File: config.mk
export PLATFORM = asap7
export DESIGN_NAME = ram_loader
export DESIGN_NICKNAME = d
export VERILOG_FILES = /design/src/rtl/ram_loader.sv
export SDC_FILE = /design/constraint.sdc
export NUM_CORES = 1
export LEC_CHECK = 0
export ABC_CLOCK_PERIOD_IN_PS = 340
export BUFFER_PORTS_ARGS = -buffer_cell BUFx2_ASAP7_75t_R
export CAP_MARGIN = 20
export CORE_UTILIZATION = 35
export CORNER = TC
export DETAILED_ROUTE_END_ITERATION = 10
export SLEW_MARGIN = 20
export SYNTH_ARGS = -nofsm -noshare
export SYNTH_HDL_FRONTEND = slang
export SYNTH_SLANG_ARGS = --single-unit
File: constraint.sdc
# times in ps, capacitances in fF
create_clock -name clk -period 340 [get_ports clk]
set_clock_uncertainty 10 [all_clocks]
set_input_delay 17 -clock clk [delete_from_list [all_inputs] [get_ports clk]]
set_output_delay 17 -clock clk [all_outputs]
set_load 2 [all_outputs]
File: src/rtl/ram_loader.sv
// Burst loader into a 2**ADDR_W-word register array with an asynchronous read port.
// A start in IDLE captures base/len, then LOAD accepts len words before a one-cycle DONE.
module ram_loader #(
  parameter int unsigned DATA_W = 16,
  parameter int unsigned ADDR_W = 4
) (
  input  logic              clk,
  input  logic              rst_n,
  input  logic              start,
  input  logic [ADDR_W-1:0] base,
  input  logic [ADDR_W:0]   len,
  input  logic              in_valid,
  input  logic [DATA_W-1:0] in_data,
  output logic              in_ready,
  input  logic [ADDR_W-1:0] addr,
  output logic [DATA_W-1:0] spo,
  output logic              busy,
  output logic              done,
  output logic [ADDR_W:0]   wr_cnt,
  output logic [DATA_W-1:0] sum
);

  localparam int unsigned Depth = 2 ** ADDR_W;

  typedef enum logic [1:0] {StIdle, StLoad, StDone} state_e;

  state_e            state_q, state_d;
  logic [ADDR_W-1:0] ptr_q, ptr_d;
  logic [ADDR_W:0]   len_q, len_d;
  logic [ADDR_W:0]   wr_cnt_q, wr_cnt_d;
  logic [DATA_W-1:0] sum_q, sum_d;
  logic              in_ready_q, in_ready_d;
  logic              done_q, done_d;
  logic [ADDR_W:0]   cnt_inc;
  logic              we;
  logic [DATA_W-1:0] mem_q [Depth];

  assign cnt_inc = wr_cnt_q + (ADDR_W + 1)'(1);
  assign we      = (state_q == StLoad) && in_valid;

  always_comb begin
    state_d  = state_q;
    ptr_d    = ptr_q;
    len_d    = len_q;
    wr_cnt_d = wr_cnt_q;
    sum_d    = sum_q;
    unique case (state_q)
      StIdle: begin
        if (start) begin
          wr_cnt_d = '0;
          sum_d    = '0;
          if (len != '0) begin
            ptr_d   = base;
            len_d   = len;
            state_d = StLoad;
          end else begin
            state_d = StDone;
          end
        end
      end
      StLoad: begin
        if (in_valid) begin
          ptr_d    = ptr_q + ADDR_W'(1);
          wr_cnt_d = cnt_inc;
          sum_d    = sum_q + in_data;
          // The write that completes the burst leaves LOAD on the same edge.
          if (cnt_inc == len_q) state_d = StDone;
        end
      end
      StDone:  state_d = StIdle;
      default: state_d = StIdle;
    endcase
    // Outputs are registered copies of the next state, so they stay pure Moore.
    in_ready_d = (state_d == StLoad);
    done_d     = (state_d == StDone);
  end

  always_ff @(posedge clk or negedge rst_n) begin
    if (!rst_n) begin
      state_q    <= StIdle;
      ptr_q      <= '0;
      len_q      <= '0;
      wr_cnt_q   <= '0;
      sum_q      <= '0;
      in_ready_q <= 1'b0;
      done_q     <= 1'b0;
    end else begin
      state_q    <= state_d;
      ptr_q      <= ptr_d;
      len_q      <= len_d;
      wr_cnt_q   <= wr_cnt_d;
      sum_q      <= sum_d;
      in_ready_q <= in_ready_d;
      done_q     <= done_d;
    end
  end

  // Array clears on reset so an aborted burst leaves nothing behind.
  always_ff @(posedge clk or negedge rst_n) begin
    if (!rst_n) begin
      for (int i = 0; i < Depth; i++) mem_q[i] <= '0;
    end else if (we) begin
      mem_q[ptr_q] <= in_data;
    end
  end

  assign spo      = mem_q[addr];
  assign in_ready = in_ready_q;
  assign busy     = in_ready_q;
  assign done     = done_q;
  assign wr_cnt   = wr_cnt_q;
  assign sum      = sum_q;

endmodule

## Yosys cells after proc, flatten, opt, wreduce, memory -nomap -nowiden

Index checks and enable logic that the tools add are counted.

- Register bits: 290
- Bits of input ports: 33
- Output and inout bits: 40
- Logic and storage cells: 67

- Bitwise operators: 2
- Reduce and logical (&&, ||, !) cells: 8
- Muxes and demuxes: 21
- Equality and inequality tests: 7
- Magnitude comparators: 3
- $add $sub $neg: 3

Operators by type and width:

| operator | number |
|---|---|
| 256-bit bitwise mux | 1 |
| 16-bit two-way mux | 5 |
| 16-bit binary-select mux with 4-bit select | 1 |
| 16-bit demux with 4-bit select | 1 |
| 16-bit one-hot mux with 2 select lines | 1 |
| 16-bit adder | 1 |
| 4-bit two-way mux | 3 |
| 5-bit greater-or-equal comparator (second input constant) | 2 |
| 5-bit two-way mux | 2 |
| 4-bit inverter with 5-bit output | 2 |
| 5-bit one-hot mux with 2 select lines | 1 |
| 2-bit two-way mux | 4 |
| 4-bit one-hot mux with 2 select lines | 1 |
| 2-bit inequality test (second input constant) | 3 |
| 3-bit AND reduction | 2 |
| 5-bit by 1-bit adder with 5-bit output (second input constant) | 1 |
| 5-bit == test | 1 |
| 5-bit by 1-bit < comparator with 1-bit output (second input constant) | 1 |
| 5-bit nonzero test | 1 |
| 4-bit by 1-bit adder with 4-bit output (second input constant) | 1 |
| 2-bit by 1-bit == test with 1-bit output (second input constant) | 2 |
| 2-bit one-hot mux with 2 select lines | 1 |
| 4-bit AND reduction | 1 |
| 2-bit == test (second input constant) | 1 |
| other kinds (3) | 4 |

## Depth between registers and ports, before layout

Gate-level depths: netlist of the first run.

- Depth after elaboration: 6
- Mapped depth: 11
- Mapped depth without buffers: 10

## Least setup slack after synthesis of the first run

OpenSTA, ideal clock, no wires.

- Path kind: reg2reg
- Start point: register sum_q[0] (netlist: sum[0])
- End point: register sum_q[12] (netlist: sum[12])
- Arrival: 322.8 ps
- Data required time: 321.3 ps
- Slack: -1.5 ps
- Cell stages (with the launch flop): 11
- Library setup time: 8.7 ps
- Path buffers: 0
- Path through: DFFASRHQNx1 -> INVx1 -> AND2x2 -> FAx1 -> MAJx2 -> AOI211x1 -> OA21x2 -> AO21x1 -> OR3x1 -> AND4x1 -> OR3x1

- Cells in the longest elaborated chain, start to end: 3

RTL lines:

| what | line | RTL |
|---|---|---|
| start: declaration | 31 | `logic [DATA_W-1:0] sum_q, sum_d;` |
| start signal: assignment | 92 | `sum_q <= sum_d;` |
| 16-bit adder | 65 | `sum_d = sum_q + in_data;` |
| 16-bit two-way mux | 62 | `if (in_valid) begin` |
| 16-bit one-hot mux with 2 select lines | 47 | `unique case (state_q)` |

Every way passes these cells. The select of a mux whose other input is x is not followed.
A chain may end at the register's enable or synchronous reset.

## Worst setup path after layout of the first run

Ends and elaborated chain as after synthesis.

==> run metrics, run 1 <==
status finished clean; RSZ-0062 raised after global routing yes; YS warnings 1; CTS tree done; GRT Util Overall 8.68%; post-layout util 41.4%; total clock sinks 288; Initial Util 35.4%; M2 WL 2.34 mm; die width 27.9 um; row cnt 95; vias in the first global route 15.0k; most instantiated cells after synthesis 292 x AO21x1, 288 x DFFASRHQNx1, 217 x NOR2x1, 164 x NAND2x1, 157 x INVx1; WL/cell 2.37 um; Die Y 27.9 um; clock slew seen by the registers of the worst setup and hold paths 18 ps; GP Congestion 0.569; post-route cell area 275 sq um; Critical Path Fanout Max 5; Max stage delay on crit path 64 ps; nets 2180; final hold slack 0.149 ps; total CTS buffers 17; CP Cell Sequence INVx2 -> AND2x4 -> FAx1 -> MAJx2 -> AOI211x1 -> OA21x2 -> AO21x1 -> OR3x1 -> AND4x1 -> OR3x1; Max-cap violations 0; H-Tree Depth 1; CP Launch Point sum[0]; die area 778 sq um; FF+latch area 109 sq um; Setup Viol. Count Final 0; DP Area 257 sq um; grt total ovfl 0; ys flop type DFFASRHQNx1; Critical Path RT 412 ps; fill count 3345; LEAKAGE 0.182 uW; top-area cell type share of the netlist area 46.5%; Inserted Diodes 0; final WL 5.69 mm; core box area 663 sq um; Inst Count DP 2243; worst slew pin tran 162 ps; ANT nets after route 0; synthesized area 235 sq um; Pre-Repair DR Iteration Count 4; area leader, netlist DFFASRHQNx1; count leader, synth AO21x1; Worst Hold Class primary input to flip-flop; port bufs 72; Most Frequent Cell on Critical Path OR3x1; Via density 7.23; DP HPWL 3.64 mm; Seq/Total Area, Yosys 46.5%; Reg2Reg Setup Slack 0.2 ps; share of cells above drive strength 1 28.1%; async set-reset flop share out of synthesis 100%; Avg Cell Area, Syn 0.137 sq um; worst skew pair latency 89 ps; Final Hold Vio Count 0; Seq cells post-synth 288; Area growth syn-to-layout 17.1%; Ports 73; Startpoint Class flip-flop; final cycle utilization of the critical path 100%; M4 WL 576 um; VDD IR-drop max 0.00530 V; Max-slew headroom 49.4%; first-pass GRT wire length 8.58 mm; M3 Routed Length 2.71 mm; worst-case clock buffer depth 3; Gate Count Post-Synth 1712; post-synth cell types 38; Synth area leaders DFFASRHQNx1 47%, AO21x1 11%, NOR2x1 8.1%; overall power 5220 uW; clk root buf BUFx8; Final min period 340 ps; multi-input logic area 108 sq um; CP Capture Type flip-flop; Pins Over Slew Limit 0; initial DRC count 494; via count 17.3k; final non-filler cell total 2395; CP max stage cell DFFASRHQNx1; Hold Crit Start in_data[5]; DRC 0; CP Class flip-flop to flip-flop; RR Startpoint sum[0]; worst path arrival time 412 ps; DR top layer M5; fmax 2.94 GHz; power per standard cell area 19000 mW/mm^2; largest net degree at the start of global routing 75
[report_power, final]
part | internal [uW] | switching [uW]
clock | 410 | 362
combinational | 1290 | 980
sequential | 1780 | 400
[sequential cells by signal, summed over array words and instances, names as in the netlist]
| signal | cells |
|---|---|
| done | 1 |
| len_q | 5 |
| mem_q | 256 |
| ptr_q | 4 |
| state_q | 1 |
| sum | 16 |
| wr_cnt | 5 |
[per-stage QoR]
| step | setup TNS (ps) | setup slack (ps) |
|---|---|---|
| 6_report | 0 | 0.166 |
| 2_1_floorplan | 0 | 3.28 |
| 4_1_cts | 0 | 0.0124 |
| 5_1_grt | -86.6 | -8.55 |
| 3_3_place_gp | -1.69 | -1.69 |
| 3_5_place_dp | 0 | 1.16 |
[final timing paths]
check | endpoint | depth (start not counted)
setup / recovery | sum[12] | 10
hold / removal | mem_q[21] | 4
setup reg to reg | sum[12] | 10
hold reg to reg | sum[9] | 1
max in group asynchronous | wr_cnt[3] | 7
min in group asynchronous | mem_q[0] | 6
[routing by layer]
metal  GRT usage, %  vias up
M3             17.1     1015
M7                0        -
M2             23.0    10000
M4             1.67       46
M5            0.699        0
M1                -     6244
M6                0        0
[critical path: cells and delay by family, from the launching register on]
kind	cells	cell delay [ps]
compound gates	3	76
fa+ha+maj	2	62
buf+inv	1	13
flops	1	64
simple gates	4	105
[final cells by class]
type                    instances  area share, %
repair buffers                269           8.69
clock buffers                  26           2.40
flip-flops and latches        288           39.7
inverters                     162           2.64
clock inverters                 4          0.138
tie cells                     288           4.59
well taps                     238           2.53
multi-input cells            1120           39.3
[layout by cell type (no fill, tap or decap), types with 7 or more instances in the layout]
| cell type | n |
|---|---|
| INVx2 | 7 |
| OA21x2 | 84 |
| XNOR2x2 | 18 |
| BUFx10 | 10 |
| OR3x1 | 44 |
| OR2x2 | 22 |
| BUFx2 | 130 |
| DFFASRHQNx1 | 288 |
| AND2x2 | 31 |
| NAND2x1 | 164 |
| OA211x2 | 123 |
| INVx1 | 154 |
| TIEHIx1 | 288 |
| OAI21x1 | 29 |
| AND3x1 | 40 |
| BUFx6f | 17 |
| AO21x1 | 292 |
| BUFx8 | 8 |
| BUFx3 | 113 |
| NOR2x1 | 217 |
| BUFx16f | 15 |
[repair_timing]
action	CTS	global route
pin swaps	9	53
hold endpoints to repair	424	0
resized for setup	5	16
hold buffers	76	0
setup buffers	22	22
endpoints found under the setup margin	14	21
[cells by family after synthesis]
logic type | share of synthesized area (%)
AO/OA/AOI/OAI | 23.9
XOR/XNOR | 1.65
adder cells (fa/ha/maj) | 0.367
buffers and inverters | 7.52
flip-flops | 46.5
other | 0.0186
AND/OR/NAND/NOR | 20.0
(Power assumes the default switching activity.)
==> run 2, diff against run 1 <==
--- a/config.mk
+++ b/config.mk
@@ -5,7 +5,7 @@
 export SDC_FILE = /design/constraint.sdc
 export NUM_CORES = 1
 export LEC_CHECK = 0
-export ABC_CLOCK_PERIOD_IN_PS = 340
+export ABC_CLOCK_PERIOD_IN_PS = 285
 export BUFFER_PORTS_ARGS = -buffer_cell BUFx2_ASAP7_75t_R
 export CAP_MARGIN = 20
 export CORE_UTILIZATION = 35
==> constraint.sdc (replaced) <==
# times in ps, capacitances in fF
create_clock -name clk -period 285 [get_ports clk]
set_clock_uncertainty 10 [all_clocks]
set_input_delay 14.25 -clock clk [delete_from_list [all_inputs] [get_ports clk]]
set_output_delay 14.25 -clock clk [all_outputs]
set_load 2 [all_outputs]
==> run 2 against run 1 <==
  * Core utilization rose by 2.6 points
  * Design area up 6.3%
  * Non-clock buffer count increased by 129
  * The run now ends with negative setup slack unresolved
  * Register-to-register slack worse by 52 ps
  * Flip-flop and latch count is the same
==> run metrics, run 2 (synthesis gave the netlist of run 1 again) <==
status complete, but fails checks; failing checks negative setup slack; worst path arrival time 408 ps; nets 2310; fmax 2.97 GHz; total CTS buffers 18; Largest register FFs 256; H-Tree Depth 1; Logic pwr share 46.6%; commonest non-fill, non-tap cell in the layout AO21x1; Reg with most FFs mem_q; Setup Viol. Count Final 27; Pins Over Slew Limit 0; Clock Power Share 14.3%; vias in the first global route 15.7k; Inserted Diodes 0; DRC 0; GRT Util Overall 8.74%; clock slew seen by the registers of the worst setup and hold paths 19 ps; commonest non-fill, non-tap cells in the layout 292 x AO21x1, 288 x DFFASRHQNx1, 288 x TIEHIx1; worst slew pin tran 149 ps; Via density 6.99; NetSw 2180 uW; largest net degree at the start of global routing 64; via count 17.7k; CP Class flip-flop to flip-flop; hold path cells 4; share of cells above drive strength 1 34.4%; worst skew pair latency 90 ps; GP Congestion 0.561; grt total ovfl 0; Startpoint Class flip-flop; clk root buf BUFx8; power per standard cell area 22700 mW/mm^2; CP Cell Sequence INVx2 -> AND2x4 -> FAx1 -> MAJx2 -> AOI211x1 -> OA21x2 -> AO21x1 -> OR3x1 -> AND4x1 -> OR3x1; post-layout util 44.0%; total clock sinks 288; cells on worst reg2reg path 10; Int Pwr 4440 uW; CTS tree done; VDD IR-drop max 0.00730 V; Die Y 27.9 um; initial DRC count 416; Max stage delay on crit path 63 ps; LEAKAGE 0.211 uW; Final Hold Vio Count 0; final WL 5.72 mm; Max-slew headroom 53.6%; RSZ-0062 raised after global routing yes; ANT nets after route 0; row cnt 95; Critical Path Fanout Max 4; die area 778 sq um; Initial Util 35.4%; first-pass GRT wire length 8.70 mm; CP Capture Type flip-flop; Ports 73; final worst setup slack -51.4 ps; Max-cap violations 0; WL/cell 2.26 um; part of the power in registers 39.1%; Worst Hold Class primary input to flip-flop; final cycle utilization of the critical path 118%; final hold slack 2.19 ps; port bufs 72; Critical Path RT 356 ps; post-placement worst setup slack -48.2 ps; core box area 663 sq um; Pre-Repair DR Iteration Count 4; DP HPWL 3.90 mm; switching portion of total power 33.0%; CP max stage cell DFFASRHQNx1; overall power 6620 uW; worst-case clock buffer depth 3; fill count 3349; Final min period 336 ps; Most Frequent Cell on Critical Path OR3x1; die width 27.9 um; Area growth syn-to-layout 24.4%
## run 2: final timing paths
kind / start / end / slack (ps)
setup reg to reg: sum[0] / sum[12] / -51
hold reg to reg: mem_q[163] / mem_q[163] / 60
setup / recovery: sum[0] / sum[12] / -51
hold / removal: in_data[4] / mem_q[196] / 2
max in group asynchronous: rst_n / mem_q[9] / 126
min in group asynchronous: rst_n / mem_q[17] / 32
## run 2: timing repair
item,in CTS,in global routing
endpoints found under the hold margin,490,0
gates cloned,1,3
hold buffers,82,0
setup buffers,66,13
setup endpoints to repair,144,51
pin swaps,94,32
## run 2: worst max-delay path, delay by kind of cell, from the launching register on
kind	cells	cell delay, ps
and+or+nand+nor	4	106
AOI/OAI and AO/OA	3	73
adders and majority gates	2	64
DFF	1	63
buffers and inverters	1	13
## run 2: per-layer routing
layer	vias to the layer above	routed length [um]	GRT usage, %
M4	58	534	1.65
M2	10200	2290	22.6
M3	944	2810	17.6
M7	-	0	0
M6	0	0	0
M1	6505	-	-
M5	0	78	0.818
## run 2: area by class of cell
class	count	area (sq um)	share of cell area, %
Multi-Input combinational cell	1120	111	38.1
Sequential cell	288	109	37.4
Timing Repair Buffer	398	37.4	12.8
Tie cell	288	12.6	4.31
Inverter	162	7.28	2.49
Clock buffer	30	7.20	2.47
Tap cell	238	6.94	2.38
Clock inverter	2	0.146	0.0499
## run 2: power by group through the flow
stage / Combinational [uW] / Clock (uW) / Sequential [uW]
6_report: 3090 / 947 / 2590
3_5_place_dp: 2710 / 0 / 2660
4_1_cts: 3010 / 957 / 2590
3_3_place_gp: 2690 / 0 / 2650
2_1_floorplan: 2270 / 0 / 2610
5_1_grt: 3230 / 991 / 2620
## run 2: stage by stage
step,TNS [ps],instances,area (sq um)
finish,-1104,2526,292
global route,-1381,2526,292
CTS,-1171,2511,290
detailed placement,-491,2330,270
global placement,-436,2330,270
floorplan,-1004,1999,254
==> run 3, diff against run 2 <==
==> constraint.sdc (replaced) <==
# times in ps, capacitances in fF
create_clock -name clk -period 285 [get_ports clk]
set_clock_uncertainty 10 [all_clocks]
set_input_delay 42.75 -clock clk [delete_from_list [all_inputs] [get_ports clk]]
set_output_delay 42.75 -clock clk [all_outputs]
set_load 2 [all_outputs]
==> run 3 against run 2 <==
  * The run still ends with negative setup slack unresolved
  * Via count down 0.46%
  * Flip-flop and latch count unchanged
  * Sequential power about the same
  * Critical path depth down 4
  * Final cell count down 0.71%
  * Die area unchanged
  * First-iteration DRC count up 1.4%
  * Setup slack worse by 27 ps
  * Register-to-register slack better by 5 ps
  * Power about the same
  * Critical endpoint is now spo[1]
  * Largest power group unchanged
==> run metrics, run 3 (synthesis gave the netlist of run 1 again) <==
status complete, but fails checks; failing checks negative setup slack; FF+latch area 109 sq um; fill count 3346; VDD IR-drop max 0.00704 V; clock slew seen by the registers of the worst setup and hold paths 17 ps; Max-cap violations 0; GRT Util Overall 8.59%; CP Class flip-flop to primary output; Reg with most FFs mem_q; H-Tree Depth 1; WL/cell 2.23 um; share of cells above drive strength 1 33.8%; Die Y 27.9 um; fmax 2.76 GHz; CP Cell Sequence NAND2x1 -> OA211x2 -> OR3x1 -> AND3x1 -> AO21x1 -> BUFx3; RR Startpoint sum[0]; total clock sinks 288; ANT nets after route 0; commonest non-fill, non-tap cell in the layout AO21x1; final worst setup slack -77.9 ps; Reg2Reg Setup Slack -46 ps; Critical Path Fanout Max 2; Pins Over Slew Limit 0; worst skew pair latency 88 ps; DP Area 274 sq um; vias in the first global route 15.9k; Largest register FFs 256; worst slew pin tran 136 ps; via count 17.6k; Final Hold Vio Count 0; commonest non-fill, non-tap cells in the layout 291 x AO21x1, 288 x DFFASRHQNx1, 288 x TIEHIx1; Area growth syn-to-layout 24.0%; DP HPWL 3.90 mm; final cycle utilization of the critical path 127%; row cnt 95; CP max stage cell DFFASRHQNx1; Pre-Repair DR Iteration Count 4; total CTS buffers 17; Inserted Diodes 0; post-layout util 43.9%; CP Capture Type primary output; die width 27.9 um; Initial Util 35.4%; cells on worst reg2reg path 8; CTS tree done; worst-case clock buffer depth 3; die area 778 sq um; Setup Viol. Count Final 27; final WL 5.59 mm; Via density 7.01; Startpoint Class flip-flop; Final min period 363 ps; clk root buf BUFx8; multi-input logic area 111 sq um; power per standard cell area 22700 mW/mm^2; core box area 663 sq um; Hold Path End ptr_q[1]; DRC 0; RSZ-0062 raised after global routing yes; Hold Crit Start base[1]; worst path arrival time 310 ps; hold path cells 4; Worst Hold Class primary input to flip-flop; Ports 73; largest net degree at the start of global routing 64; post-route cell area 291 sq um; Max-slew headroom 57.6%; grt total ovfl 0; first-pass GRT wire length 8.64 mm; port bufs 72; initial DRC count 422; GP Congestion 0.571; Reg-to-Reg End sum[15]; nets 2294; Critical Path RT 232 ps; LEAKAGE 0.210 uW; Max stage delay on crit path 64 ps
[run 3: cell count changes in the layout (fill, tap and decap cells not counted), moves of 3 or more]
cell | before | now
BUFx10 | 2 | 5
BUFx2 | 141 | 83
BUFx3 | 197 | 236
BUFx6f | 54 | 59
BUFx8 | 11 | 8
[run 3: area by class of cell]
type | instances | share of cell area [%]
tie | 288 | 4.33
clock inverter | 2 | 0.0851
inverter | 162 | 2.51
multi-input combinational | 1120 | 38.2
timing repair buffer | 383 | 12.8
tap | 238 | 2.38
sequential | 288 | 37.5
clock buffer | 27 | 2.16
[run 3: critical path, delay by kind of cell (launching register included)]
family | cells | cell delay, ps
flip-flops | 1 | 64
AND/OR/NAND/NOR | 3 | 65
buffers and inverters | 1 | 23
AO/OA/AOI/OAI | 2 | 67
[run 3: routing by layer]
metal	wire length, um	up-vias	global-route usage (%)
M4	495	52	1.52
M5	69	0	0.694
M2	2250	10100	21.7
M3	2770	965	17.9
M1	-	6471	-
M6	0	0	0
M7	0	-	0
[run 3: repair_timing]
item / CTS / global route
endpoints found under the hold margin: 66 / 1
setup buffers: 59 / 16
pin swaps: 118 / 23
gates resized for setup: 28 / 9
setup endpoints to repair: 114 / 32
hold buffers: 27 / 1
[run 3: through the flow]
step           instances  worst slack (ps)  TNS (ps)  hold slack [ps]  total power (uW)
4_1_cts             2492             -80.5     -1543            0.221              6570
2_1_floorplan       1999             -52.8     -1025             11.6              4880
6_report            2508             -77.9     -1517             2.06              6610
3_3_place_gp        2377             -56.0     -1082             47.7              5450
3_5_place_dp        2377             -55.5     -1113             48.4              5490
5_1_grt             2508             -85.8     -1741             1.03              6840
[run 3: worst max-delay path by stage]
stage          startpoint      end  cells past startpoint  slack (ps)
2_1_floorplan      sum[0]  sum[12]                     10         -53
3_3_place_gp       sum[0]  sum[12]                     10         -56
3_5_place_dp       sum[0]  sum[12]                     10         -55
4_1_cts         mem_q[97]   spo[1]                      6         -80
5_1_grt         mem_q[65]   spo[1]                      6         -86
6_report       mem_q[225]   spo[1]                      6         -78
[run 3: where the power goes]
| part | switching [uW] | internal [uW] | leakage [uW] |
|---|---|---|---|
| Clock | 429 | 457 | 0.00981 |
| Combinational | 1300 | 1840 | 0.147 |
| Sequential | 463 | 2120 | 0.0529 |
| Total | 2190 | 4420 | 0.210 |
